`src/rtl/sample_pkt_pkg.sv`:
```
// Shared definitions for the I/Q sample packet format (decoder and encoder).
// Packet: SYNC0, SYNC1, seq, PAYLOAD_BYTES payload bytes, checksum.
package sample_pkt_pkg;

  localparam logic [7:0]  SYNC0           = 8'hA5;
  localparam logic [7:0]  SYNC1           = 8'h5A;
  localparam int unsigned PAYLOAD_BYTES   = 252;
  localparam int unsigned SAMPLES_PER_PKT = 84;
  localparam int unsigned PKT_BYTES       = 256;
  localparam int unsigned SAMPLE_W        = 12;

  typedef enum logic [2:0] {
    S_hunt0,
    S_hunt1,
    S_seq,
    S_payload,
    S_check
  } dec_state_e;

  typedef struct packed {
    logic [SAMPLE_W-1:0] i;
    logic [SAMPLE_W-1:0] q;
  } iq_sample_t;

  // Three wire bytes, MSB first: b0=I[11:4], b1={I[3:0],Q[11:8]}, b2=Q[7:0].
  function automatic iq_sample_t unpack_sample(input logic [7:0] b0,
                                               input logic [7:0] b1,
                                               input logic [7:0] b2);
    iq_sample_t s;
    s.i = {b0, b1[7:4]};
    s.q = {b1[3:0], b2};
    return s;
  endfunction

endpackage

```
`src/rtl/sample_unpacker.sv`:
```
// Collects three payload bytes into one 24-bit {I,Q} sample.
// Ports:
//   clk, rst    - clock, synchronous active-high reset (also clears held sample)
//   clr         - synchronous clear of the partial sample only
//   byte_stb    - payload byte valid
//   byte_idx    - byte position within the sample (0..2)
//   byte_data   - payload byte
//   sample_stb  - one-cycle pulse, registered, after the third byte
//   sample      - last completed sample, held until the next sample_stb
module sample_unpacker
  import sample_pkt_pkg::*;
(
  input  logic       clk,
  input  logic       rst,
  input  logic       clr,
  input  logic       byte_stb,
  input  logic [1:0] byte_idx,
  input  logic [7:0] byte_data,
  output logic       sample_stb,
  output iq_sample_t sample
);

  logic [7:0] b0;
  logic [7:0] b1;

  always_ff @(posedge clk) begin
    sample_stb <= 1'b0;
    if (rst) begin
      b0     <= '0;
      b1     <= '0;
      sample <= '0;
    end else if (clr) begin
      b0 <= '0;
      b1 <= '0;
    end else if (byte_stb) begin
      case (byte_idx)
        2'd0: b0 <= byte_data;
        2'd1: b1 <= byte_data;
        2'd2: begin
          sample     <= unpack_sample(b0, b1, byte_data);
          sample_stb <= 1'b1;
        end
        default: ;
      endcase
    end
  end

endmodule

```
`src/rtl/sample_packet_decoder.sv`:
```
// Byte-stream decoder for I/Q sample packets: sync hunt, sequence tracking,
// sample unpacking, optional checksum and inter-byte timeout.
// Optional feature macro: SAMPLE_DECODER_CHECKSUM_EN (checksum check on o_pkt_err).
// Ports:
//   i_clk, i_rst        - clock, synchronous active-high reset
//   i_stb, i_data       - received byte strobe and data
//   o_sample_stb        - decoded sample valid pulse
//   o_sample_i/q        - sample components, held between strobes
//   o_pkt_done          - end of complete packet pulse
//   o_pkt_err           - checksum failure, with o_pkt_done
//   o_seq_gap           - sequence discontinuity, with o_pkt_done
//   o_timeout           - packet abandoned after TIMEOUT_CYCLES idle clocks
module sample_packet_decoder
  import sample_pkt_pkg::*;
#(
  parameter int unsigned TIMEOUT_CYCLES = 100000
) (
  input  logic                i_clk,
  input  logic                i_rst,
  input  logic                i_stb,
  input  logic [7:0]          i_data,
  output logic                o_sample_stb,
  output logic [SAMPLE_W-1:0] o_sample_i,
  output logic [SAMPLE_W-1:0] o_sample_q,
  output logic                o_pkt_done,
  output logic                o_pkt_err,
  output logic                o_seq_gap,
  output logic                o_timeout
);

  localparam int unsigned IDLE_W = $clog2(TIMEOUT_CYCLES + 1);

  dec_state_e        state;
  logic [7:0]        byte_cnt;
  logic [1:0]        sub_idx;
  logic [IDLE_W-1:0] idle_cnt;
  logic [7:0]        cur_seq;
  logic [7:0]        prev_seq;
  logic              prev_valid;
  logic              timeout_hit_c;
  logic              unpack_clr_c;
  iq_sample_t        smp;

  // A byte arriving on the expiry cycle wins, so expiry requires !i_stb.
  assign timeout_hit_c = !i_stb && (state != S_hunt0) &&
                         (idle_cnt == IDLE_W'(TIMEOUT_CYCLES - 1));
  assign unpack_clr_c  = timeout_hit_c || (i_stb && (state == S_seq));

  // Packet framing FSM with idle timer and sequence tracking.
  always_ff @(posedge i_clk) begin
    o_pkt_done <= 1'b0;
    o_seq_gap  <= 1'b0;
    o_timeout  <= 1'b0;
    if (i_rst) begin
      state      <= S_hunt0;
      byte_cnt   <= '0;
      sub_idx    <= '0;
      idle_cnt   <= '0;
      cur_seq    <= '0;
      prev_seq   <= '0;
      prev_valid <= 1'b0;
    end else if (i_stb) begin
      idle_cnt <= '0;
      unique case (state)
        S_hunt0: if (i_data == SYNC0) state <= S_hunt1;
        S_hunt1: begin
          if (i_data == SYNC1)      state <= S_seq;
          else if (i_data != SYNC0) state <= S_hunt0;
        end
        S_seq: begin
          cur_seq  <= i_data;
          byte_cnt <= '0;
          sub_idx  <= '0;
          state    <= S_payload;
        end
        S_payload: begin
          sub_idx <= (sub_idx == 2'd2) ? 2'd0 : 2'(sub_idx + 2'd1);
          // Counter stops at the last index rather than wrapping.
          if (byte_cnt == 8'(PAYLOAD_BYTES - 1)) state <= S_check;
          else byte_cnt <= 8'(byte_cnt + 8'd1);
        end
        S_check: begin
          o_pkt_done <= 1'b1;
          o_seq_gap  <= prev_valid && (cur_seq != 8'(prev_seq + 8'd1));
          prev_seq   <= cur_seq;
          prev_valid <= 1'b1;
          state      <= S_hunt0;
        end
        default: state <= S_hunt0;
      endcase
    end else if (state != S_hunt0) begin
      if (timeout_hit_c) begin
        o_timeout <= 1'b1;
        idle_cnt  <= '0;
        state     <= S_hunt0;
      end else begin
        idle_cnt <= IDLE_W'(idle_cnt + IDLE_W'(1));
      end
    end
  end

  sample_unpacker u_unpacker (
    .clk        (i_clk),
    .rst        (i_rst),
    .clr        (unpack_clr_c),
    .byte_stb   (i_stb && (state == S_payload)),
    .byte_idx   (sub_idx),
    .byte_data  (i_data),
    .sample_stb (o_sample_stb),
    .sample     (smp)
  );

  assign o_sample_i = smp.i;
  assign o_sample_q = smp.q;

`ifdef SAMPLE_DECODER_CHECKSUM_EN
  logic [7:0] sum;
  logic       err_q;

  // Running sum of seq and payload; compared against the checksum byte.
  always_ff @(posedge i_clk) begin
    err_q <= 1'b0;
    if (i_rst) begin
      sum <= '0;
    end else if (i_stb) begin
      case (state)
        S_seq:     sum   <= i_data;
        S_payload: sum   <= 8'(sum + i_data);
        S_check:   err_q <= (i_data != sum);
        default: ;
      endcase
    end
  end

  assign o_pkt_err = err_q;
`else
  assign o_pkt_err = 1'b0;
`endif

endmodule
```
`config.mk`:
```
export PLATFORM = ihp-sg13g2
export DESIGN_NAME = sample_packet_decoder
export DESIGN_NICKNAME = d
export VERILOG_FILES = /design/src/rtl/sample_pkt_pkg.sv /design/src/rtl/sample_unpacker.sv /design/src/rtl/sample_packet_decoder.sv
export SDC_FILE = /design/constraint.sdc
export NUM_CORES = 1
export LEC_CHECK = 0
export ABC_AREA = 0
export ABC_CLOCK_PERIOD_IN_PS = 2000
export BUFFER_PORTS_ARGS = -buffer_cell sg13g2_buf_1
export CAP_MARGIN = 20
export CORE_ASPECT_RATIO = 0.5
export CORE_MARGIN = 20
export CORE_UTILIZATION = 55
export DETAILED_ROUTE_END_ITERATION = 6
export PLACE_DENSITY = 0.84
export SETUP_SLACK_MARGIN = 0.5
export SLEW_MARGIN = 20
export SYNTH_ARGS = -nofsm -noshare
export SYNTH_HDL_FRONTEND = slang
export SYNTH_SLANG_ARGS = --single-unit
```
`constraint.sdc`:
```
create_clock -name i_clk -period 2 [get_ports i_clk]
set_input_delay 0.6 -clock i_clk [delete_from_list [all_inputs] [get_ports i_clk]]
set_output_delay 0.6 -clock i_clk [all_outputs]
set_load 0.02 [all_outputs]
```
# Yosys cells after proc, flatten, opt, wreduce, memory -nomap -nowiden
# Cells that the tools add are included.
# totals
regBits,91
input_bits,11
out_inout_bits,29
elab_cells,83
# op_classes
addsub,4
n_eq_ne,16
muxes,16
bitwise_logic,5
n_reduce_logical,27
# ops
cell,count
two-way mux 3 bit,7
adder 17 x 1 -> 17 bit (second input constant),1
equality test 17 bit (second input constant),1
two-way mux 17 bit,1
adder 8 x 1 -> 8 bit (second input constant),2
equality test 8 bit (second input constant),2
case mux 8 bit (2 select lines),1
case mux 3 bit (4 select lines),1
AND reduction 2 bit,5
OR reduction 3 bit,3
equality test 8 x 7 -> 1 bit (second input constant),1
two-way mux 8 bit,1
!= test 8 bit,1
!= test 8 bit (second input constant),1
equality test 3 x 2 -> 1 bit (second input constant),2
!= test 3 bit (second input constant),2
AND reduction 3 bit,2
nonzero test 2 bit,3
OR reduction 2 bit,3
logical AND 1 bit,5
NOT 1 bit,5
AND reduction 5 bit,1
!= test 4 bit (second input constant),1
case mux 2 bit (2 select lines),1
13 further kinds,15

# Logic depth before layout (Yosys ltp)
# logic_depth
depth_word,6
mapped_depth,11

# Hierarchy
# From an unflattened synthesis, not the netlist that was laid out.
# unflattened
cells_unflattened,501
hier_area_um2,8578.3
# modules_own_cells
mod,instances,cells_each,area_each_um2,seq_area_each_um2
sample_packet_decoder,1,319,4998.5,2449.4
sample_unpacker,1,182,3579.8,2008.5

# Worst setup path after synthesis
# OpenSTA, ideal clock, no wires.
# synth_timing
kind,input-to-reg
from,in i_stb
to,reg u_unpacker.b1[0]
setup_ns,0.123
arrival_ns,1.475
slack_ns,0.403
stages,11
path_cell_list,buf_2 nand3b_1 buf_4 nand2b_1 buf_2 nand2b_1 buf_4 or2_1 buf_4 buf_8 a21oi_1
# synth_via
elab_chain_len,5
# synth_lines
element,line,text
"start, declared",sample_packet_decoder.sv:20,"input logic i_stb,"
zero test 1 bit,sample_packet_decoder.sv:45,assign timeout_hit_c = !i_stb && (state != S_hunt0) &&
logical AND 1 bit (2 in series),sample_packet_decoder.sv:45,
logical OR 1 bit,sample_packet_decoder.sv:47,assign unpack_clr_c = timeout_hit_c || (i_stb && (state == S_seq));
OR reduction 2 bit (no source line),-,
"end signal, assigned",sample_unpacker.sv:38,2'd1: b1 <= byte_data;
"end, declared",sample_unpacker.sv:24,logic [7:0] b1;
# Parallel ways exist; a longest one is shown, timed or not.
# A chain may end at the register's enable or synchronous reset.

# Worst setup path in the final report
# layout_timing
from,in i_stb
to,reg state[0]
# layout_via
elab_chain_len,5
# layout_lines
element,line,text
zero test 1 bit,sample_packet_decoder.sv:45,
logical AND 1 bit (2 in series),sample_packet_decoder.sv:45,
nonzero test 2 bit (no source line),-,
AND reduction 5 bit (no source line),-,
"end signal, assigned",sample_packet_decoder.sv:55,state <= S_hunt0;
"end signal, assigned",sample_packet_decoder.sv:65,S_hunt0: if (i_data == SYNC0) state <= S_hunt1;
"end signal, assigned",sample_packet_decoder.sv:67,if (i_data == SYNC1) state <= S_seq;
"end, declared",sample_packet_decoder.sv:33,dec_state_e state;
# Parallel ways exist; a longest one is shown, timed or not.

==> summary.md <==
| Metric | Value |
|---|---|
| Number of inserted diodes | 0 |
| Metal2 Track Usage GR | 0.171 |
| Metal4 demand-to-capacity share in global routing | 0.000510 |
| Die Wd | 211 um |
| Vias | about 3400 |
| DR DRC count | 0 |
| Pwr Density | 440 mW/mm2 |
| Drt first-iter violations | 167 |
| Leakage | 291 nW |
| Fraction of layout instances using a drive strength above 1 | 0.0763 |
| Flop2flop setup slack | 0.68 ns |
| Net count, final | approximately 640 |
| Count of state elements after synthesis | 91 |
| Root buffer cell | sg13g2_buf_8 |
| Tapcell count | 0 |
| GRT busiest layer | Metal2 |
| Tmin final | around 1.5 ns |
| WL/cell | 20.9 um |
| Leading post-synthesis cells by cell area | sg13g2_dfrbpq_1 55%, sg13g2_nand2_1 9.3%, sg13g2_a21oi_1 7.2% |
| Initial Utilization | 0.594 |
| R2r endpoint | state[0] |
| Startpoint of the lowest-slack register-to-register path | state[1] |
| Data arrival time of the critical path | 1.63 ns |
| Input/output buffers | 38 |
| RSZ-0062 raised after global routing | true |
| Clock tree from TritonCTS | done |
| Termination of the worst setup path | state[0] |
| WL final | 13100 um |
| Predominant post-synthesis flop cell | sg13g2_dfrbpq_1 |
| CTS Hold Buffers Added | 0 |
| Weighted congestion at the end of routability-driven global placement | just under 0.5 |
| Proportion of synthesized chip area in sequential cells | 0.553 |
| Count of clock tree sinks | 91 |
| Reg2Reg Depth | 6 |
| Setup total negative slack | 0 ns |
| DIE HEIGHT | 126 um |
| Setup skew after layout | 0.00920 ns |
| Max Transition Viols Final | 0 |
| Cell type with the largest total area after synthesis | sg13g2_dfrbpq_1 |
| Most common cell in the netlist | sg13g2_nand2_1 |
| Placeable core region | 0.0136 mm2 |
| Synthesized instance count | 481 |
| Most frequent cells after synthesis | 103 x sg13g2_nand2_1, 91 x sg13g2_dfrbpq_1, 64 x sg13g2_a21oi_1, 34 x sg13g2_nand2b_1, 34 x sg13g2_nor2_1 |
| IO Pins | 40 |
| Crit share post-route | 0.730 |
| Status | complete, but fails checks |
| Fraction of the core area covered by cells at the end of the flow | 0.720 |
| Clock buffer depth | 2 |
| Reg clk slew, reported paths | around 0.030 ns |
| 1st-pass router iterations | 4 |
| Area fraction of the dominant cell type after synthesis | 0.553 |
| Detailed placer's ending HPWL | 9900 um |
| Crit. Startpoint | i_stb |
| Congestion Overflow GR | 0 |
| Critical path startpoint category | input port |
| Fmax | 685 MHz |
| Number of max-cap violations | 0 |
| Area growth from synthesis to final layout | 21.1% |
| Antenna violations before repair | 0 |
| Violations in the final reports | fanout limit |
| Number of buffers created by CTS | 17 |
| Number of nets with antenna violations after detailed routing | 0 |
| Top fanout value on the critical path | 7 |
| First-pass GRT wire length | about 21000 um |
| Post-synthesis average cell area | 16.8 um2 |
| Row cnt | 21 |
| Cell area after synthesis | 0.00806 mm2 |
| Pins over their fanout limit | 1 |
| Setup Viol. Count Final | 0 |
| Overall routing resource usage | 0.0693 |
| Pin count of the biggest net entering global routing | 17 |
| Critical path type | input port to flop |
| Worst-skew pair later-pin latency | around 0.30 ns |
| Final Hold Fails | 0 |
| Via count of the first global-routing pass | 3532 |
| Tightest Hold Check Type | flop to flop |
| Actual slew at the worst max-slew pin | about 0.29 ns |
| Worst endpoint required time | 2.17 ns |
| Post-DR vias/cell | 5.48 |
| Yosys warning count | 1 |
| Peak VDD IR | 8070 uV |
| Count of different cell masters after synthesis | 32 |
| Critical path endpoint category | flop |
| Metal3 Resource Use GR | 0.112 |
| Number of H-tree levels | 4 |
| Max-slew headroom | 0.884 |
| Die area | around 0.027 mm2 |
-- registers in the layout (all words and copies together), names as in the netlist --
register / cells
state: 3
u_unpacker.b1: 8
o_seq_gap: 1
u_unpacker.sample: 24
u_unpacker.sample_stb: 1
idle_cnt: 17
sub_idx: 2
cur_seq: 8
prev_seq: 8
o_timeout: 1
prev_valid: 1
o_pkt_done: 1
byte_cnt: 8
u_unpacker.b0: 8
-- stage by stage --
| step | cell area [um2] | power [mW] | setup slack (ns) | hold WS [ns] | instances |
|---|---|---|---|---|---|
| floorplan | 8870 | 2.54 | 0.406 | 0.249 | 571 |
| detailed placement | 8980 | 2.55 | 0.199 | 0.264 | 606 |
| global placement | 8980 | 2.55 | 0.238 | 0.257 | 606 |
| global route | 9770 | 4.39 | 0.494 | 0.289 | 629 |
| CTS | 9760 | 4.31 | 0.504 | 0.273 | 628 |
| finish | 9770 | 4.29 | 0.540 | 0.272 | 629 |
-- final cells by class --
class	count	area, um2
inverters	9	49.0
fillers	605	3800
flip-flops and latches	91	4460
repair buffers	69	519
tie cells	92	668
clock buffers	17	749
clock inverters	5	27.2
multi-input cells	346	3290
-- worst max-delay path, stage by stage --
cell            delay [ns]
sg13g2_buf_1          0.11
sg13g2_or4_1          0.18
sg13g2_nor4_1         0.15
sg13g2_and4_1         0.22
sg13g2_buf_1          0.12
sg13g2_a21oi_1        0.09
sg13g2_mux2_1         0.16
-- kinds of logic (layout without fill, tap and decap cells) --
group,after synthesis,in the layout,share of synthesized area
buffers and inverters,42,100,0.0475
DFF,91,91,0.553
other,2,92,0.00180
and+or+nand+nor,243,243,0.256
AOI/OAI and AO/OA,70,70,0.0799
muxes,5,5,0.0113
xor gates and xnor gates,28,28,0.0504
-- what timing repair did --
item | in CTS | in global routing
resized for setup | 1 | 1
cloned | 0 | 0
endpoints found under the setup margin | 2 | 23
setup buffers | 0 | 1
-- layer usage --
metal   routed length, um  vias up  share of wire
Metal3               5810       77           0.44
Metal5                  2        -        0.00015
Metal2               7020     1520           0.53
Metal1                  -     1848              -
Metal4                317        2          0.024
-- how the worst min path moves through the flow --
stage          startpoint   endpoint  slack, ns  cells after the start
6_report       prev_valid  o_seq_gap       0.27                      2
5_1_grt        prev_valid  o_seq_gap       0.29                      2
4_1_cts        prev_valid  o_seq_gap       0.27                      2
3_5_place_dp   prev_valid  o_seq_gap       0.26                      2
3_3_place_gp   prev_valid  o_seq_gap       0.26                      2
2_1_floorplan  prev_valid  o_seq_gap       0.25                      2
-- cells in the final DEF, fill, tap and decap left out, types with 2 or more instances in the layout --
master	synthesis	final
sg13g2_tiehi	1	91
sg13g2_nand2_1	103	95
sg13g2_nor3_1	11	11
sg13g2_nand3_1	11	11
sg13g2_and2_1	4	4
sg13g2_nand2b_1	34	34
sg13g2_nand2_2	0	8
sg13g2_or2_1	4	3
sg13g2_a22oi_1	3	3
sg13g2_xor2_1	19	19
sg13g2_nand3b_1	3	3
sg13g2_a21oi_2	0	10
sg13g2_a21oi_1	64	54
sg13g2_and3_1	5	5
sg13g2_xnor2_1	9	9
sg13g2_inv_1	9	14
sg13g2_dfrbpq_1	91	91
sg13g2_nor3_2	3	3
sg13g2_o21ai_1	2	2
sg13g2_nor2b_1	14	13
sg13g2_mux2_1	5	5
sg13g2_buf_1	17	62
sg13g2_nand4_1	6	6
sg13g2_buf_16	0	16
sg13g2_nor2_1	34	34
sg13g2_buf_2	9	6
sg13g2_and4_1	3	3
sg13g2_nor4_1	5	5
-- power breakdown --
part           switching [mW]  internal [mW]
Sequential          0.0000426           2.46
Combinational          0.0571         0.0135
Clock                   0.555           1.20
Total                   0.612           3.68
No activity file was read; power rests on OpenSTA's default activity.
